--- src/rtl/execute_memory_register.sv ---
// EX/MEM pipeline register of the MIPS32 core; turns a signed-overflow from the ALU into a precise trap.
// Latency: 1 cycle, EX inputs to MEM outputs; every output is registered.
// Backpressure: stall holds all pipeline outputs and drops the exception pulse; flush loads a bubble and overrides stall.
//
// Ports:
//   clock, reset (sync, active-low), stall, flush       - pipeline control
//   ex_*                                                 - execute-stage instruction and control bits
//   mem_*                                                - registered copies for the memory stage
//   exception, epc, overflow_count                       - trap pulse, trapping PC, saturating trap counter
module execute_memory_register #(
  parameter int COUNT_WIDTH = 8
) (
  input  logic                   clock,
  input  logic                   reset,
  input  logic                   stall,
  input  logic                   flush,
  input  logic                   ex_valid,
  input  logic [31:0]            ex_pc,
  input  logic [31:0]            ex_alu_result,
  input  logic                   ex_overflow,
  input  logic [31:0]            ex_store_data,
  input  logic [4:0]             ex_write_reg,
  input  logic                   ex_reg_write,
  input  logic                   ex_mem_read,
  input  logic                   ex_mem_write,
  input  logic                   ex_mem_to_reg,
  output logic                   mem_valid,
  output logic [31:0]            mem_alu_result,
  output logic [31:0]            mem_store_data,
  output logic [4:0]             mem_write_reg,
  output logic                   mem_reg_write,
  output logic                   mem_mem_read,
  output logic                   mem_mem_write,
  output logic                   mem_mem_to_reg,
  output logic                   exception,
  output logic [31:0]            epc,
  output logic [COUNT_WIDTH-1:0] overflow_count
);

  logic                   valid_q,     valid_d;
  logic [31:0]            alu_q,       alu_d;
  logic [31:0]            store_q,     store_d;
  logic [4:0]             wreg_q,      wreg_d;
  logic                   reg_write_q, reg_write_d;
  logic                   mem_read_q,  mem_read_d;
  logic                   mem_write_q, mem_write_d;
  logic                   mem_to_reg_q, mem_to_reg_d;
  logic                   exc_q,       exc_d;
  logic [31:0]            epc_q,       epc_d;
  logic [COUNT_WIDTH-1:0] cnt_q,       cnt_d;

  logic trap;
  assign trap = ex_valid & ex_overflow;

  always_comb begin
    // Default: hold everything; the exception pulse never survives a cycle on its own.
    valid_d      = valid_q;
    alu_d        = alu_q;
    store_d      = store_q;
    wreg_d       = wreg_q;
    reg_write_d  = reg_write_q;
    mem_read_d   = mem_read_q;
    mem_write_d  = mem_write_q;
    mem_to_reg_d = mem_to_reg_q;
    exc_d        = 1'b0;
    epc_d        = epc_q;
    cnt_d        = cnt_q;

    if (flush) begin
      valid_d      = 1'b0;
      alu_d        = '0;
      store_d      = '0;
      wreg_d       = '0;
      reg_write_d  = 1'b0;
      mem_read_d   = 1'b0;
      mem_write_d  = 1'b0;
      mem_to_reg_d = 1'b0;
    end else if (stall) begin
      // hold: defaults already cover it
    end else if (trap) begin
      // Squash the faulting instruction but keep its wrapped result visible for debug.
      valid_d      = 1'b0;
      alu_d        = ex_alu_result;
      store_d      = ex_store_data;
      wreg_d       = ex_write_reg;
      reg_write_d  = 1'b0;
      mem_read_d   = 1'b0;
      mem_write_d  = 1'b0;
      mem_to_reg_d = 1'b0;
      exc_d        = 1'b1;
      epc_d        = ex_pc;
      if (cnt_q != {COUNT_WIDTH{1'b1}}) begin
        cnt_d = cnt_q + 1'b1;
      end
    end else begin
      valid_d      = ex_valid;
      alu_d        = ex_alu_result;
      store_d      = ex_store_data;
      wreg_d       = ex_write_reg;
      reg_write_d  = ex_reg_write  & ex_valid;
      mem_read_d   = ex_mem_read   & ex_valid;
      mem_write_d  = ex_mem_write  & ex_valid;
      mem_to_reg_d = ex_mem_to_reg & ex_valid;
    end
  end

  always_ff @(posedge clock) begin
    if (!reset) begin
      valid_q      <= 1'b0;
      alu_q        <= '0;
      store_q      <= '0;
      wreg_q       <= '0;
      reg_write_q  <= 1'b0;
      mem_read_q   <= 1'b0;
      mem_write_q  <= 1'b0;
      mem_to_reg_q <= 1'b0;
      exc_q        <= 1'b0;
      epc_q        <= '0;
      cnt_q        <= '0;
    end else begin
      valid_q      <= valid_d;
      alu_q        <= alu_d;
      store_q      <= store_d;
      wreg_q       <= wreg_d;
      reg_write_q  <= reg_write_d;
      mem_read_q   <= mem_read_d;
      mem_write_q  <= mem_write_d;
      mem_to_reg_q <= mem_to_reg_d;
      exc_q        <= exc_d;
      epc_q        <= epc_d;
      cnt_q        <= cnt_d;
    end
  end

  assign mem_valid      = valid_q;
  assign mem_alu_result = alu_q;
  assign mem_store_data = store_q;
  assign mem_write_reg  = wreg_q;
  assign mem_reg_write  = reg_write_q;
  assign mem_mem_read   = mem_read_q;
  assign mem_mem_write  = mem_write_q;
  assign mem_mem_to_reg = mem_to_reg_q;
  assign exception      = exc_q;
  assign epc            = epc_q;
  assign overflow_count = cnt_q;

endmodule

--- config.mk ---
export PLATFORM = ihp-sg13g2
export DESIGN_NAME = execute_memory_register
export DESIGN_NICKNAME = d
export VERILOG_FILES = /design/src/rtl/execute_memory_register.sv
export SDC_FILE = /design/constraint.sdc
export NUM_CORES = 1
export LEC_CHECK = 0
export ABC_CLOCK_PERIOD_IN_PS = 1700
export BUFFER_PORTS_ARGS = -buffer_cell sg13g2_buf_2
export CORE_MARGIN = 20
export CORE_UTILIZATION = 45
export CTS_CLUSTER_DIAMETER = 150
export DETAILED_ROUTE_END_ITERATION = 10
export MAX_ROUTING_LAYER = Metal4
export PLACE_DENSITY = 0.83
export SYNTH_ARGS = -nofsm -noshare
export SYNTH_HDL_FRONTEND = slang
export SYNTH_SLANG_ARGS = --single-unit
--- constraint.sdc ---
create_clock -name clock -period 1.7 [get_ports clock]
set_input_delay 0.085 -clock clock [delete_from_list [all_inputs] [get_ports clock]]
set_output_delay 0.085 -clock clock [all_outputs]
set_load 0.02 [all_outputs]
--- ihp-sg13g2_excerpts/config.mk ---
# From ihp-sg13g2/config.mk (excerpt)
# A value set with ?= is a default, which the design's own settings replace.
export DONT_USE_CELLS += \
sg13g2_lgcp_1 \
sg13g2_sighold \
sg13g2_slgcp_1 \
sg13g2_dfrbp_2
export MIN_ROUTING_LAYER    ?= Metal2
export MAX_ROUTING_LAYER    ?= Metal5
--- ihp-sg13g2_excerpts/tech.lef ---
# From ihp-sg13g2/lef/sg13g2_tech.lef (excerpt)
LAYER Metal1
  TYPE ROUTING ;
  DIRECTION HORIZONTAL ;
  PITCH 0.42 ;
  WIDTH 0.16 ;
END Metal1
LAYER Metal2
  TYPE ROUTING ;
  DIRECTION VERTICAL ;
  PITCH 0.48 ;
  WIDTH 0.20 ;
END Metal2
LAYER Metal3
  TYPE ROUTING ;
  DIRECTION HORIZONTAL ;
  PITCH 0.42 ;
  WIDTH 0.20 ;
END Metal3
LAYER Metal4
  TYPE ROUTING ;
  DIRECTION VERTICAL ;
  PITCH 0.48 ;
  WIDTH 0.20 ;
END Metal4
LAYER Metal5
  TYPE ROUTING ;
  DIRECTION HORIZONTAL ;
  PITCH 0.42 ;
  WIDTH 0.20 ;
END Metal5
# From ihp-sg13g2/lef/sg13g2_stdcell.lef (excerpt)
SITE CoreSite
  CLASS CORE ;
  SIZE 0.48 BY 3.78 ;
END CoreSite
--- ihp-sg13g2_excerpts/setRC.tcl ---
# From ihp-sg13g2/setRC.tcl (excerpt)
# kohm/um and pF/um, for estimates until the routed wires are extracted.
set_layer_rc -layer Metal2 -resistance 2.53519E-03 -capacitance 1.69121E-04
set_layer_rc -layer Metal3 -resistance 1.54329E-03 -capacitance 1.82832E-04
set_layer_rc -layer Metal4 -resistance 6.31424E-04 -capacitance 1.66454E-04
set_layer_rc -layer Metal5 -resistance 6.84051E-04 -capacitance 8.57431E-05
set_wire_rc -signal -resistance 2.07259E-03 -capacitance 1.73072E-04
set_wire_rc -clock -resistance 2.48603E-03 -capacitance 1.44812E-04
--- ihp-sg13g2_excerpts/cells.lib ---
/* Excerpt of the cell library that the flow read, with its values unchanged. Cells: for some kinds
   of gate, the type with the most instances after synthesis of the first run. Some cells of the
   worst setup path after synthesis of the first run are included. Some of that path's arcs have
   their delay table, with only the index points near the path's slews and loads. Of an arc's
   conditions, only those that set its delay on the path are kept. Further tables are examples, with
   their first few index points only. Other cells, attributes and tables are omitted. */
/* ihp-sg13g2/lib/sg13g2_stdcell_typ_1p20V_25C.lib */
library (sg13g2_stdcell_typ_1p20V_25C) {
  delay_model : table_lookup;
  capacitive_load_unit (1,pf);
  leakage_power_unit : "1pW";
  time_unit : "1ns";
  voltage_unit : "1V";
  nom_temperature : 25;
  nom_voltage : 1.2;
  operating_conditions (sg13g2_stdcell_typ_1p20V_25C) {
    process : 1;
    temperature : 25;
    voltage : 1.2;
  }
  power_lut_template (POWER_7x7ds1) {
    variable_1 : input_transition_time;
    variable_2 : total_output_net_capacitance;
  }
  lu_table_template (TIMING_DELAY_7x7ds1) {
    variable_1 : input_net_transition;
    variable_2 : total_output_net_capacitance;
  }
  power_lut_template (passive_POWER_7x1ds1) {
    variable_1 : input_transition_time;
  }
  cell (sg13g2_a21oi_1) {
    area : 9.072;
    cell_leakage_power : 114.477;
    pin (Y) {
      direction : "output";
      function : "!((A1*A2)+B1)";
    }
    pin (A1) {
      direction : "input";
      capacitance : 0.00301392;
    }
    pin (A2) {
      direction : "input";
      capacitance : 0.00304949;
    }
    pin (B1) {
      direction : "input";
      capacitance : 0.00287829;
    }
  }
  cell (sg13g2_buf_1) {
    area : 7.2576;
    cell_leakage_power : 110.317;
    pin (X) {
      direction : "output";
      function : "A";
    }
    pin (A) {
      direction : "input";
      capacitance : 0.00226339;
    }
  }
  cell (sg13g2_dfrbpq_1) {
    area : 48.9888;
    cell_leakage_power : 510.516;
    pin (Q) {
      direction : "output";
      function : "IQ";
      timing () {
        related_pin : "CLK";
        timing_sense : non_unate;
        timing_type : rising_edge;
        cell_rise (TIMING_DELAY_7x7ds1) {
          index_1 ("0.0186, 0.0966, 0.174");
          index_2 ("0.0234, 0.039");
          values ( \
            "0.221556, 0.264872", \
            "0.259702, 0.303134", \
            "0.28525, 0.328671" \
          );
        }
      }
    }
    pin (CLK) {
      direction : "input";
      capacitance : 0.00276968;
      internal_power () {
        rise_power (passive_POWER_7x1ds1) {
          index_1 ("0.0186, 0.0966");
          values ( \
            "0.0110468, 0.0106605" \
          );
        }
      }
    }
    pin (D) {
      direction : "input";
      capacitance : 0.00141962;
    }
    pin (RESET_B) {
      direction : "input";
      capacitance : 0.00508666;
    }
    ff (IQ,IQN) {
      clear : "RESET_B'";
      clocked_on : "CLK";
      next_state : "D";
    }
  }
  cell (sg13g2_mux2_1) {
    area : 18.144;
    pin (X) {
      direction : "output";
      function : "(!S*A0)+(S*A1)";
      timing () {
        related_pin : "S";
        timing_sense : negative_unate;
        timing_type : combinational;
        when : "(A0 * !A1)";
        cell_fall (TIMING_DELAY_7x7ds1) {
          index_1 ("0.0186, 0.0966, 0.174");
          index_2 ("0.001, 0.0234");
          values ( \
            "0.138607, 0.204684", \
            "0.171992, 0.237997", \
            "0.193266, 0.259153" \
          );
        }
      }
    }
    pin (A0) {
      direction : "input";
      capacitance : 0.00278055;
    }
    pin (A1) {
      direction : "input";
      capacitance : 0.00288461;
    }
    pin (S) {
      direction : "input";
      capacitance : 0.00505031;
    }
  }
  cell (sg13g2_nand2_1) {
    area : 7.2576;
    cell_leakage_power : 81.2456;
    pin (Y) {
      direction : "output";
      function : "!(A*B)";
      internal_power () {
        related_pin : "B";
        rise_power (POWER_7x7ds1) {
          index_1 ("0.0186, 0.0966, 0.174");
          index_2 ("0.001, 0.0234");
          values ( \
            "0.00191815, 0.00206323", \
            "0.00176814, 0.00192937", \
            "0.00188254, 0.00186873" \
          );
        }
      }
    }
    pin (A) {
      direction : "input";
      capacitance : 0.00288593;
    }
    pin (B) {
      direction : "input";
      capacitance : 0.00297812;
    }
  }
  cell (sg13g2_nand3b_1) {
    area : 12.7008;
    pin (Y) {
      direction : "output";
      function : "!(!A_N*B*C)";
      timing () {
        related_pin : "A_N";
        timing_sense : positive_unate;
        timing_type : combinational;
        cell_rise (TIMING_DELAY_7x7ds1) {
          index_1 ("0.0186, 0.0966, 0.174");
          index_2 ("0.001, 0.0234");
          values ( \
            "0.0549079, 0.1195", \
            "0.088347, 0.153572", \
            "0.109583, 0.17525" \
          );
        }
      }
    }
    pin (A_N) {
      direction : "input";
      capacitance : 0.00222256;
    }
    pin (B) {
      direction : "input";
      capacitance : 0.00297309;
    }
    pin (C) {
      direction : "input";
      capacitance : 0.00298984;
    }
  }
  cell (sg13g2_nand4_1) {
    area : 10.8864;
    pin (Y) {
      direction : "output";
      function : "!(A*B*C*D)";
      timing () {
        related_pin : "A";
        timing_sense : negative_unate;
        timing_type : combinational;
        cell_fall (TIMING_DELAY_7x7ds1) {
          index_1 ("0.0966, 0.174");
          index_2 ("0.001, 0.0234, 0.039");
          values ( \
            "0.0832838, 0.269501, 0.392465", \
            "0.101703, 0.302745, 0.426483" \
          );
        }
      }
    }
    pin (A) {
      direction : "input";
      capacitance : 0.00287103;
    }
    pin (B) {
      direction : "input";
      capacitance : 0.00301034;
    }
    pin (C) {
      direction : "input";
      capacitance : 0.00302907;
    }
    pin (D) {
      direction : "input";
      capacitance : 0.00299934;
    }
  }
  cell (sg13g2_nor2_1) {
    area : 7.2576;
    cell_leakage_power : 82.9235;
    pin (Y) {
      direction : "output";
      function : "!(A+B)";
    }
    pin (A) {
      direction : "input";
      capacitance : 0.00304068;
    }
    pin (B) {
      direction : "input";
      capacitance : 0.00291906;
    }
  }
  cell (sg13g2_nor3_2) {
    area : 16.3296;
    pin (Y) {
      direction : "output";
      function : "!(A+B+C)";
      timing () {
        related_pin : "B";
        timing_sense : negative_unate;
        timing_type : combinational;
        cell_rise (TIMING_DELAY_7x7ds1) {
          index_1 ("0.174, 0.3294");
          index_2 ("0.001, 0.0468");
          values ( \
            "0.103805, 0.324675", \
            "0.121817, 0.374676" \
          );
        }
      }
    }
    pin (A) {
      direction : "input";
      capacitance : 0.00575969;
    }
    pin (B) {
      direction : "input";
      capacitance : 0.0057518;
    }
    pin (C) {
      direction : "input";
      capacitance : 0.00557185;
    }
  }
}
# [Yosys cells after proc, flatten, opt, wreduce, memory -nomap -nowiden]
# Index checks and enable logic that the tools add are counted.
[op_classes] n_eq_ne=1 n_bitwise=8 n_addsub=1 n_mux=6 n_reduce_logical=4
[ops] cell="adder 8 x 1 -> 8 bit, second input constant" count=1
[ops] cell="inequality test 8 bit, second input constant" count=1
[ops] cell="2-to-1 mux 1 bit" count=6
[ops] cell="bitwise AND 1 bit" count=5
[ops] cell="AND reduction 4 bit" count=1
[ops] cell="NOT 1 bit" count=3
[ops] cell="AND reduction 3 bit" count=1
[ops] cell="OR reduction 3 bit" count=1
[ops] cell="OR reduction 2 bit" count=1
[word_totals] regBits=115 wordCells=31 input_bits=111 output_inout_bits=115

# [Depth between registers and ports, before layout]
# Gate-level depths: netlist of the first run.
[depth] depth_word=2 ltp_mapped=6 mapped_depth_nobuf=4

# [Worst setup path before layout of the first run]
# Ideal clock, no wire load.
[synth_path] kind="reg2reg" from="reg cnt_q[0], in the netlist overflow_count[0]" to="reg cnt_q[1], in the netlist overflow_count[1]" path_stages_with_launch=5 setup_slack_ps=655 arrival_ps=923 path_cell_list="dfrbpq_1 > nand4_1 > nor3_2 > nand3b_1 > mux2_1"
[synth_between] elab_chain_len=2 elab_cells_between_ends=3
[synth_lines] item="start: declaration" line="50" text="logic [COUNT_WIDTH-1:0] cnt_q, cnt_d;"
[synth_lines] item="start signal: assignment" line="131" text="cnt_q <= cnt_d;"
[synth_lines] item="branches (longest 2 deep; another with adder 8 x 1 -> 8 bit)"
# Several ways; the timed one is not identified.
# A chain may end at the register's enable or synchronous reset.

# [Worst setup path after layout of the first run]
[layout_path] from="in reset" to="reg store_q[26], in the netlist mem_store_data[26]"
[layout_between] elab_chain_len=2
[layout_lines] item="start: declaration" line="14" text="input logic reset,"
[layout_lines] item="NOT 1 bit (no source line)"
[layout_lines] item="OR reduction 2 bit (no source line)"
[layout_lines] item="end signal: assignment" line="123" text="store_q <= store_d;"
[layout_lines] item="end: declaration" line="42" text="logic [31:0] store_q, store_d;"
# Every way passes these cells.

# [Use of the excerpt's cells after synthesis of the first run]
[synth_cells_by_type] lib_cell="nand2_1" count=138 total_area_um2=1001.5
[synth_cells_by_type] lib_cell="dfrbpq_1" count=115 total_area_um2=5633.7
[synth_cells_by_type] lib_cell="a21oi_1" count=106 total_area_um2=961.6
[synth_cells_by_type] lib_cell="buf_1" count=28 total_area_um2=203.2
[synth_cells_by_type] lib_cell="nor2_1" count=9 total_area_um2=65.3
[synth_cells_by_type] lib_cell="mux2_1" count=2 total_area_um2=36.3
[synth_cells_by_type] lib_cell="nor3_2" count=2 total_area_um2=32.7
[synth_cells_by_type] lib_cell="nand3b_1" count=2 total_area_um2=25.4
[synth_cells_by_type] lib_cell="nand4_1" count=1 total_area_um2=10.9
[synth_cells_by_type] lib_cell="other types (16)" count=108 total_area_um2=1010.5
[synth_cells_by_type] lib_cell="total" count=511 total_area_um2=8981.1

# [Slew, load and delay along the worst setup path after synthesis of the first run]
# Ideal clock, no wire load.
[synth_launch] kind="reg2reg" launch_clk_at_ns=0.0000
[synth_path_arcs] lib_cell="dfrbpq_1" arc="CLK to Q" edges="rise to rise" input_transition_ns=0.0000 load_pF=0.0345 arc_delay_ns=0.2432 out_arrival_ns=0.2432
[synth_path_arcs] lib_cell="nand4_1" arc="A to Y" edges="rise to fall" input_transition_ns=0.1474 load_pF=0.0169 arc_delay_ns=0.2343 out_arrival_ns=0.4775
[synth_path_arcs] lib_cell="nor3_2" arc="B to Y" edges="fall to rise" input_transition_ns=0.2264 load_pF=0.0140 arc_delay_ns=0.1758 out_arrival_ns=0.6532
[synth_path_arcs] lib_cell="nand3b_1" arc="A_N to Y" edges="rise to rise" input_transition_ns=0.1434 load_pF=0.0051 arc_delay_ns=0.1132 out_arrival_ns=0.7664
[synth_path_arcs] lib_cell="mux2_1" arc="S to X" edges="rise to fall" input_transition_ns=0.0587 load_pF=0.0014 arc_delay_ns=0.1570 out_arrival_ns=0.9234
[synth_path_end] arrival_ns=0.9234 t_required_ns=1.5782 setup_slack_ns=0.6548

==> metrics.md, run 1 <==
| Metric | Value |
|---|---|
| Fillers | around 680 |
| Pwr/cell area | ~540 mW/mm^2 |
| Die area | about 0.033 mm^2 |
| Vias in the first global route | between 5000 and 6000 |
| TAP cells | 0 |
| Via count | about 5600 |
| Worst Setup End Kind | flop |
| Status | complete, but fails checks |
| Hold Path Origin | ex_overflow |
| Max Cap Viol | 0 |
| DP Cell Count | roughly 870 |
| Core Footprint | 0.0191 mm^2 |
| First-pass GRT wire length | roughly 44 mm |
| Worst Max-Slew Pin Slew | 264 ps |
| Vias per cell | between 5 and 6 |
| Number of port buffers | roughly 230 |
| Drt first pass iters | 5 |
| RSZ-0062 raised after global routing | no |
| TritonCTS clock tree | built |
| Cell Area, Synth | ~0.0090 mm^2 |
| Period minus WS final | approximately 1200 ps |
| Final worst path period share | 70.8% |
| Nets | between 1000 and 1500 |
| Hold Path Class | in -> reg |
| Reg2Reg Depth | 4 |
| Setup Viol. Count Final | 0 |
| Worst-Skew Late Latency | around 350 ps |
| Headroom to the max-slew limit | about nine tenths |
| #FFs+latches synth | between 100 and 150 |
| Rows | 36 |
| Final Slew Violations | 0 |
| Setup Skew | about 2.4 ps |
| First DRT Iteration DRCs | 449 |
| GP Congestion | approximately 0.8 |
| DRC | 0 |
| Finished Layout Cells | 1035 |
| GR Overflow Total | 0 |
| CP startpoint kind | input pin |
| Die Wd | 181 um |
| Longest Clk Path Bufs | 3 |
| Sequential area share after synthesis | a little over three fifths |
| Initial antenna violation count | 0 |
| Clock-pin slew on the worst setup and hold paths | 20 ps |
| DP Wirelength | roughly 18 mm |
| Post-synth top area cell | dfrbpq_1 |
| Crit path max fanout | 8 |
| Tot GR Track Use | approximately 17% |
| Ys flop type | dfrbpq_1 |
| Synth area leaders | dfrbpq_1 63%, nand2_1 11%, a21oi_1 11% |
| Pre-CTS WS | slightly above 500 ps |
| Multi-input gate area in the final layout | just over 0.003 mm^2 |
| Count leader, synth | nand2_1 |
| Kind of critical path | in -> reg |
| Post-synthesis cell type count | 25 |
| CP required | around 1900 ps |
| I/O pins | around 230 |
| Placed Area | 0.0120 mm^2 |
| DIE HEIGHT | between 150 and 200 um |
| Setup TNS | 0 ps |
| Worst setup path start | reset |
| Post-DRT Antenna Nets | 0 |
| Largest net degree at the start of global routing | 17 |
| Commonest cells in the netlist | 138 x nand2_1, 115 x dfrbpq_1, 106 x a21oi_1, 73 x nand2b_1, 28 x buf_1 |
| Area Growth Syn to Fin | 70.0% |
| Clock Sinks | approximately 120 |
| Fmax | 831 MHz |
| WP data arrival | between 1000 and 1500 ps |
| Post-synthesis average cell area | ~18 um^2 |
| Max-fanout violation count | 1 |
| Post-route design area | 0.0153 mm^2 |
| Post-synthesis cell count | approximately 500 |
| Starting Density | 46.9% |
| Register area | between 0.005 and 0.006 mm^2 |
| Routed WL | 30.5 mm |
| Yosys top cell area share | roughly 63% |
| Number of buffers created by CTS | about 50 |
| ANT cells | 0 |
| Reg2reg start | overflow_count[1] |
| Share of cells above drive strength 1 | 27.1% |
| Root buf cell | buf_8 |
| Worst vdd ir | about 6600 uV |
| H-tree depth | 5 |
| P_leak | roughly 400 nW |
| WHS Path Cells | 4 |
| WL/cell | 29.5 um |
| Yosys warning total | 1 |
| Worst Setup Slack, final | 497 ps |
| Final Hold Fails | 0 |
| Failing checks | fanout limit |
==> what timing repair did <==
action,4_1_cts,5_1_grt
setup buffers,0,0
setup endpoints to repair,0,0
hold buffers,106,0
resized for setup,0,0
hold endpoints to repair,106,0
==> cell usage in the layout, fill, tap and decap left out <==
cell type,netlist,layout
tiehi,1,115
o21ai_1,2,2
mux2_1,2,2
buf_1,28,50
and3_1,1,1
or2_1,1,1
dfrbpq_1,115,115
buf_2,6,227
nor2b_1,6,6
buf_8,0,33
or3_1,1,1
a21oi_1,106,106
nand4_1,1,1
inv_1,1,14
nor4_1,1,1
nor3_2,2,2
nand2b_1,73,73
dlygate4sd3_1,0,106
nor2_1,9,9
nor4_2,1,1
and2_1,4,4
nand3b_1,2,2
nand2_1,138,138
a22oi_1,4,4
nor2_2,1,1
nor3_1,4,4
buf_16,0,16
==> stage by stage <==
stage	util (%)	hold slack [ps]	power (mW)
global placement	62.5	256	4.16
global route	79.8	12.2	8.48
finish	79.8	33.8	8.28
CTS	79.8	8.26	8.23
detailed placement	62.5	259	4.17
floorplan	-	172	3.98
==> final timing paths <==
path	endpoint	slack, ps
setup / recovery	mem_store_data[26]	500
hold / removal	mem_valid	30
setup reg to reg	overflow_count[1]	560
hold reg to reg	epc[9]	300
==> per-layer routing <==
metal | part of all wire, % | up-vias | wire length, um | track usage, %
Metal5 | 0 | - | 0 | -
Metal1 | - | 2685 | - | -
Metal3 | 41 | 270 | 12600 | 17.4
Metal2 | 52 | 2651 | 15900 | 32.0
Metal4 | 6.5 | 0 | 1990 | 1.13
==> layout make-up <==
| type | count | share of cell area [%] |
|---|---|---|
| Timing Repair Buffer | 383 | 27.2 |
| Tie cell | 115 | 5.47 |
| Sequential cell | 115 | 36.9 |
| Clock buffer | 49 | 9.85 |
| Clock inverter | 13 | 0.464 |
| Multi-Input combinational cell | 359 | 20.1 |
| Inverter | 1 | 0.0357 |
==> cells by family (layout without fill, tap and decap cells) <==
logic type             Yosys count  in the layout  share of synthesized area (%)
AOI/OAI and AO/OA              112            112                           11.4
buffers and inverters           36            446                           3.09
DFF                            115            115                           62.7
muxes                            2              2                          0.404
other                            1            115                         0.0808
and+or+nand+nor                245            245                           22.3
==> power by group <==
group | total, mW | switching [mW] | internal, mW
Sequential | 3.78 | 0.0268 | 3.75
Clock | 3.94 | 1.14 | 2.81
Combinational | 0.562 | 0.267 | 0.295
Total | 8.28 | 1.43 | 6.85
==> critical path, stage by stage <==
cell and delay, ps:
dlygate4sd3_1 350, buf_2 100, nand2b_1 240, buf_1 180
buf_1 160, buf_1 180, a21oi_1 120
(Power assumes the default switching activity.)
==> inputs of run 2 (changes only) <==
- ABC_CLOCK_PERIOD_IN_PS: 1700 -> 1050
- CORE_UTILIZATION: 45 -> 44
- PLACE_DENSITY: 0.83 -> 0.85
- clock period: 1.7 -> 1.05 ns (I/O delays scaled with it)
==> run 2 against run 1 <==
The flow still finishes with violations (fanout limit). Global-route usage decreased by 0.061 points. Via count increased by 1.3%. Clock power increased by 61%. Flip-flop and latch count unchanged. Critical path depth increased by 2. Count of clock-buffer cells in the layout unchanged. Sequential power increased by 62%. Cell count increased by 2.1%. Largest power group unchanged. First-iteration DRC count decreased by 2.2%. Sequential share of layout area decreased by 0.66 points. Worst hold slack got worse by 5.9 ps.
==> metrics.md, run 2 (synthesis results as in run 1) <==
| Metric | Value |
|---|---|
| Most frequent cells in the layout | 231 x buf_2, 138 x nand2_1, 115 x dfrbpq_1, 115 x tiehi, 108 x dlygate4sd3_1 (was 227 x buf_2, 138 x nand2_1, 115 x dfrbpq_1, 115 x tiehi) |
| Headroom to the max-slew limit | 88.0% (was 89.5%) |
| Failing checks | fanout limit (unchanged) |
| GR Overflow Total | 0 (unchanged) |
| Post-layout util | 78.0% (was 79.8%) |
| DP Wirelength | 17.9 mm (was 18.4 mm) |
| Setup Skew | 1.96 ps (was 2.40 ps) |
| P_leak | 433 nW (was 398 nW) |
| Via count | 5680 (was 5606) |
| WP data arrival | 1240 ps (was 1420 ps) |
| TAP cells | 0 (unchanged) |
| Worst setup path start | stall (was reset) |
| DRC | 0 (unchanged) |
| Routed WL | 30.8 mm (was 30.5 mm) |
| Status | complete, but fails checks (unchanged) |
| First DRT Iteration DRCs | 439 (was 449) |
| Worst Setup End Kind | flop (unchanged) |
| GP Congestion | 0.745 (was 0.781) |
| Vias per cell | 5.37 (was 5.42) |
| Vias in the first global route | 5733 (was 5669) |
| DR WL Metal3 | 12.4 mm (was 12.6 mm) |
| Root buf cell | buf_8 (unchanged) |
| TritonCTS clock tree | built (unchanged) |
| Tot Pwr | 13.4 mW (was 8.28 mW) |
| ANT cells | 0 (unchanged) |
| Worst vdd ir | 14100 uV (was 6580 uV) |
| Post-DRT Antenna Nets | 0 (unchanged) |
| Clock-pin slew on the worst setup and hold paths | 20 ps (about the same) |
| Share of cells above drive strength 1 | 27.6% (was 27.1%) |
| Crit path max fanout | 8 (unchanged) |
| Nets | 1157 (was 1135) |
| WL/cell | 29.1 um (was 29.5 um) |
| Reg2reg start | overflow_count[3] (was overflow_count[1]) |
| Worst R2R Setup Slack | 70 ps (was 560 ps) |
| Longest Clk Path Bufs | 3 (unchanged) |
| Worst hold margin | 27.8 ps (was 33.8 ps) |
| Rows | 37 (was 36) |
| Final Slew Violations | 0 (unchanged) |
| Number of port buffers | 225 (unchanged) |
| Most common cell after layout, fill and taps aside | buf_2 (unchanged) |
| Comb pwr share | 7.0% (was 6.8%) |
| Initial antenna violation count | 0 (unchanged) |
| Worst-Skew Late Latency | 360 ps (was 350 ps) |
| Finished Layout Cells | 1057 (was 1035) |
| Wire length on Metal4 | 1.87 mm (was 1.99 mm) |
| Fillers | 730 (was 677) |
| DIE HEIGHT | 183 um (was 181 um) |
| Hold Path Origin | ex_overflow (unchanged) |
| Tot GR Track Use | 16.8% (was 16.9%) |
| Die Wd | 183 um (was 181 um) |
| Wire length on Metal2 | 16.5 mm (was 15.9 mm) |
| Final Hold Fails | 0 (unchanged) |
| H-tree depth | 5 (unchanged) |
| Worst Max-Slew Pin Slew | 302 ps (was 264 ps) |
| Area Growth Syn to Fin | 73.1% (was 70.0%) |
| Final worst path period share | between 90 and 100% |
| Setup Viol. Count Final | 0 (unchanged) |
| Die area | 0.0334 mm^2 (was 0.0329 mm^2) |
| Sw power | 2.31 mW (was 1.43 mW) |
| Period minus WS final | around 1000 ps |
| Max-fanout violation count | 1 (unchanged) |
| Number of buffers created by CTS | 49 (unchanged) |
| Switching Fraction | 17.2% (was 17.3%) |
| Pwr/cell area | 863 mW/mm^2 (was 542 mW/mm^2) |
| DP Cell Count | 884 (was 867) |
| CP required | 1290 ps (was 1910 ps) |
| I/O pins | 226 (unchanged) |
| Kind of critical path | in -> reg (unchanged) |
| Worst Setup Slack, final | 57.2 ps (was 497 ps) |
| Clock power share | 47.4% (was 47.6%) |
| Max Cap Viol | 0 (unchanged) |
| Int Pwr | 11.1 mW (was 6.85 mW) |
| Clock Sinks | 115 (unchanged) |
| CP startpoint kind | input pin (unchanged) |
| Pre-CTS WS | -4.20 ps (was 511 ps) |
| Fmax | about 1000 MHz |
| Drt first pass iters | 4 (was 5) |
| RSZ-0062 raised after global routing | yes (was no) |
| Sequential power share | 45.6% (about the same) |
| Core Footprint | 0.0199 mm^2 (was 0.0191 mm^2) |
| Starting Density | 45.0% (was 46.9%) |
| Largest net degree at the start of global routing | 17 (unchanged) |
| Hold Path Class | in -> reg (unchanged) |
| First-pass GRT wire length | 45.1 mm (was 44.2 mm) |
run 2: repair_timing:
item / CTS / global route
endpoints found under the hold margin: 108 / 0
hold buffers: 108 / 0
pin swaps: 1 / 2
setup endpoints to repair: 2 / 5
resized for setup: 0 / 2
setup buffers: 2 / 1
run 2: worst paths after layout:
check,to,depth (start not counted)
hold / removal,mem_mem_write,4
hold reg to reg,epc[3],2
setup reg to reg,overflow_count[3],6
setup / recovery,epc[26],9
run 2: cell type report:
cell class / instances / area (um^2) / share of cell area [%]
clock buffers: 49 / 1500 / 9.68
clock inverters: 13 / 70.8 / 0.455
inverters: 1 / 5.44 / 0.0350
multi-input cells: 359 / 3070 / 19.8
flip-flops and latches: 115 / 5630 / 36.2
tie cells: 115 / 835 / 5.37
repair buffers: 405 / 4430 / 28.5
run 2: worst max-delay path, cell delays in order:
cell and delay (ps):
buf_2 70, nand2b_1 120, buf_2 120, nor2_2 100
buf_8 120, buf_2 120, nand2_1 70, a21oi_1 70
dlygate4sd3_1 390
run 2: through the flow:
stage,setup TNS [ps],cell area (um^2)
floorplan,0,9810
global placement,0,12200
detailed placement,-4.20,12200
CTS,0,15500
global route,-3.90,15500
finish,0,15500
run 2: power by group through the flow:
| stage | clock network (mW) | logic (mW) | registers, mW |
|---|---|---|---|
| after floorplan | 0 | 0.243 | 6.20 |
| after global placement | 0 | 0.608 | 6.15 |
| after detailed placement | 0 | 0.617 | 6.15 |
| after CTS | 6.35 | 0.874 | 6.11 |
| after global routing | 6.63 | 0.999 | 6.12 |
| final | 6.36 | 0.938 | 6.11 |
run 2: layer usage:
| metal | part of all wire, % | GRT usage (%) | vias to the layer above |
|---|---|---|---|
| Metal5 | 0 | - | - |
| Metal4 | 6.1 | 0.944 | 0 |
| Metal3 | 40 | 16.8 | 273 |
| Metal2 | 54 | 32.8 | 2675 |
| Metal1 | - | - | 2732 |
==> inputs of run 3 (changes only) <==
- CORE_UTILIZATION: 44 -> 40
- PLACE_DENSITY: 0.85 -> 0.78
==> run 3 against run 2 <==
The run still ends with fanout limit unresolved. Total power fell by 0.18%. Final area barely moved. Fmax fell by 0.23%. Sequential power barely moved. Core utilization fell by 5.5 points. Flip-flop and latch count did not move. First-iteration DRC count fell by 4.8%. Worst hold slack got worse by 14 ps. Clock skew rose by 0.80 ps. Global-route usage fell by 2.2 points. Routed wire length fell by 6.1%. Critical path depth fell by 4. Critical endpoint is now overflow_count[6]. Largest cell class unchanged. Highest routed layer unchanged.
==> metrics.md, run 3 (synthesis results as in run 1) <==
| Metric | Value |
|---|---|
| Largest net degree at the start of global routing | 17 (unchanged) |
| Int Pwr | 11.1 mW (about the same) |
| Period minus WS final | 995 ps (was 993 ps) |
| Pre-CTS WS | 28.9 ps (was -4.20 ps) |
| DP Wirelength | 18.5 mm (was 17.9 mm) |
| P_leak | 524 nW (was 433 nW) |
| GR Overflow Total | 0 (unchanged) |
| ANT cells | 0 (unchanged) |
| Setup Viol. Count Final | 0 (unchanged) |
| Share of cells above drive strength 1 | 28.2% (was 27.6%) |
| Root buf cell | buf_8 (unchanged) |
| Post-route design area | 0.0155 mm^2 (about the same) |
| First DRT Iteration DRCs | 418 (was 439) |
| DIE HEIGHT | 190 um (was 183 um) |
| Worst Max-Slew Pin Slew | 219 ps (was 302 ps) |
| Die Wd | 190 um (was 183 um) |
| Nets | 1153 (was 1157) |
| Clock Sinks | 115 (unchanged) |
| Worst path max stage delay | 210 ps (was 390 ps) |
| Core Footprint | 0.0214 mm^2 (was 0.0199 mm^2) |
| TritonCTS clock tree | built (unchanged) |
| First-pass GRT wire length | 42.3 mm (was 45.1 mm) |
| Worst-Skew Late Latency | 360 ps (about the same) |
| Final worst path period share | 94.8% (was 94.6%) |
| Fillers | 882 (was 730) |
| Max Cap Viol | 0 (unchanged) |
| Routed WL | 28.9 mm (was 30.8 mm) |
| GR Util Metal3 | 15.1% (was 16.8%) |
| Post-DRT Antenna Nets | 0 (unchanged) |
| Drt first pass iters | 5 (was 4) |
| CP startpoint kind | flop (was input pin) |
| Most frequent cells in the layout | 234 x buf_2, 138 x nand2_1, 115 x dfrbpq_1, 115 x tiehi, 111 x dlygate4sd3_1 (was 231 x buf_2, 138 x nand2_1, 115 x dfrbpq_1, 115 x tiehi, 108 x dlygate4sd3_1) |
| Starting Density | 41.9% (was 45.0%) |
| Metal4 usage | 0.309% (was 0.944%) |
| Fmax | 1000 MHz (was 1010 MHz) |
| Area Growth Syn to Fin | 72.9% (was 73.1%) |
| GR Layer Usage Metal2 | 28.2% (was 32.8%) |
| WL/cell | 27.5 um (was 29.1 um) |
| Max-fanout violation count | 1 (unchanged) |
| Setup TNS | 0 ps (unchanged) |
| Placed Area | 0.0121 mm^2 (was 0.0122 mm^2) |
| Comb pwr share | 6.9% (was 7.0%) |
| Multi-input gate area in the final layout | 0.00307 mm^2 (about the same) |
| I/O pins | 226 (unchanged) |
| Worst Setup End Kind | flop (unchanged) |
| Initial antenna violation count | 0 (unchanged) |
| Tot GR Track Use | 14.6% (was 16.8%) |
| GRT busiest layer | Metal2 (unchanged) |
| Worst-path cell chain | nand4_1 > buf_1 > nor4_2 > nand3b_1 > nor2b_1 (was buf_2 > nand2b_1 > buf_2 > nor2_2 > buf_8 > buf_2 > nand2_1 > a21oi_1 > dlygate4sd3_1) |
| Longest Clk Path Bufs | 3 (unchanged) |
| Rows | 38 (was 37) |
| Switching Fraction | 17.0% (was 17.2%) |
| H-tree depth | 5 (unchanged) |
| GP Congestion | 0.742 (was 0.745) |
| Hold Path Class | in -> reg (unchanged) |
| DRC | 0 (unchanged) |
| Final Slew Violations | 0 (unchanged) |
| Failing checks | fanout limit (unchanged) |
| Critical Path Slowest Stage Cell | dfrbpq_1 (was dlygate4sd3_1) |
| TAP cells | 0 (unchanged) |
| Number of port buffers | 225 (unchanged) |
| Setup Skew | 2.75 ps (was 1.96 ps) |
| Pwr/cell area | 862 mW/mm^2 (was 863 mW/mm^2) |
| Number of buffers created by CTS | 49 (unchanged) |
| Most common cell after layout, fill and taps aside | buf_2 (unchanged) |
| Crit path max fanout | 4 (was 8) |
| Worst Setup Slack, final | 54.8 ps (was 57.2 ps) |
| Register area | 0.00563 mm^2 (unchanged) |
| Sequential power share | 45.6% (about the same) |
| Headroom to the max-slew limit | 91.3% (was 88.0%) |
| Clock power share | 47.5% (was 47.4%) |
| Post-layout util | 72.4% (was 78.0%) |
| WP data arrival | 1240 ps (about the same) |
| Status | complete, but fails checks (unchanged) |
| Vias per cell | 5.12 (was 5.37) |
| Clock-pin slew on the worst setup and hold paths | 20 ps (about the same) |
| Final Hold Fails | 0 (unchanged) |
| Worst hold margin | 14.1 ps (was 27.8 ps) |
| Kind of critical path | reg -> reg (was in -> reg) |
| Via count | 5394 (was 5680) |
| CP required | 1290 ps (about the same) |
| Sw power | 2.27 mW (was 2.31 mW) |
| Die area | 0.0360 mm^2 (was 0.0334 mm^2) |
| Vias in the first global route | 5600 (was 5733) |
| Worst vdd ir | 14200 uV (was 14100 uV) |
==> run 3: changes by cell type in the layout (fill, tap and decap cells not counted) <==
cell	change
buf_1	-12
buf_2	+3
buf_4	+5
buf_8	-3
dlygate4sd3_1	+3
nor2b_1	-1
nor2b_2	+1
nor3_1	+1
nor3_2	-1
==> run 3: repair_timing <==
item / CTS / global route
gates resized for setup: 0 / 1
hold endpoints to repair: 108 / 1
endpoints found under the setup margin: 0 / 6
setup buffers: 0 / 1
hold buffers: 110 / 1
==> run 3: final timing paths <==
path / start / end / slack (ps) / cells past startpoint
worst min register to register: mem_alu_result[15] / mem_alu_result[15] / 290 / 2
worst min-delay path: flush / mem_write_reg[1] / 10 / 3
worst max register to register: overflow_count[3] / overflow_count[6] / 50 / 5
worst max-delay path: overflow_count[3] / overflow_count[6] / 50 / 5
==> run 3: area by class of cell <==
type	count	share of cell area [%]
Sequential cell	115	36.3
Tie cell	115	5.37
Inverter	1	0.0350
Timing Repair Buffer	401	28.4
Multi-Input combinational cell	359	19.7
Clock buffer	49	9.68
Clock inverter	13	0.456
==> run 3: worst max-delay path: cells and delay by family, from the launching register on <==
family	cells	cell delay, ps
AND/OR/NAND/NOR	4	550
flip-flops	1	210
buffers and inverters	1	130
==> run 3: metal layers <==
metal / vias up / wire, um
Metal5: - / 0
Metal4: 0 / 1030
Metal3: 169 / 11900
Metal2: 2497 / 16100
Metal1: 2728 / -
==> run 3: power by group through the flow <==
| stage | combinational [mW] | clock (mW) | sequential, mW |
|---|---|---|---|
| 6_report | 0.924 | 6.36 | 6.11 |
| 5_1_grt | 0.989 | 6.64 | 6.11 |
| 4_1_cts | 0.876 | 6.36 | 6.11 |
| 3_5_place_dp | 0.617 | 0 | 6.15 |
| 3_3_place_gp | 0.609 | 0 | 6.15 |
| 2_1_floorplan | 0.243 | 0 | 6.20 |
==> run 3: metrics by stage <==
stage	power, mW	instances
floorplan	6.45	625
global placement	6.76	879
detailed placement	6.77	879
CTS	13.3	1051
global route	13.7	1053
finish	13.4	1053
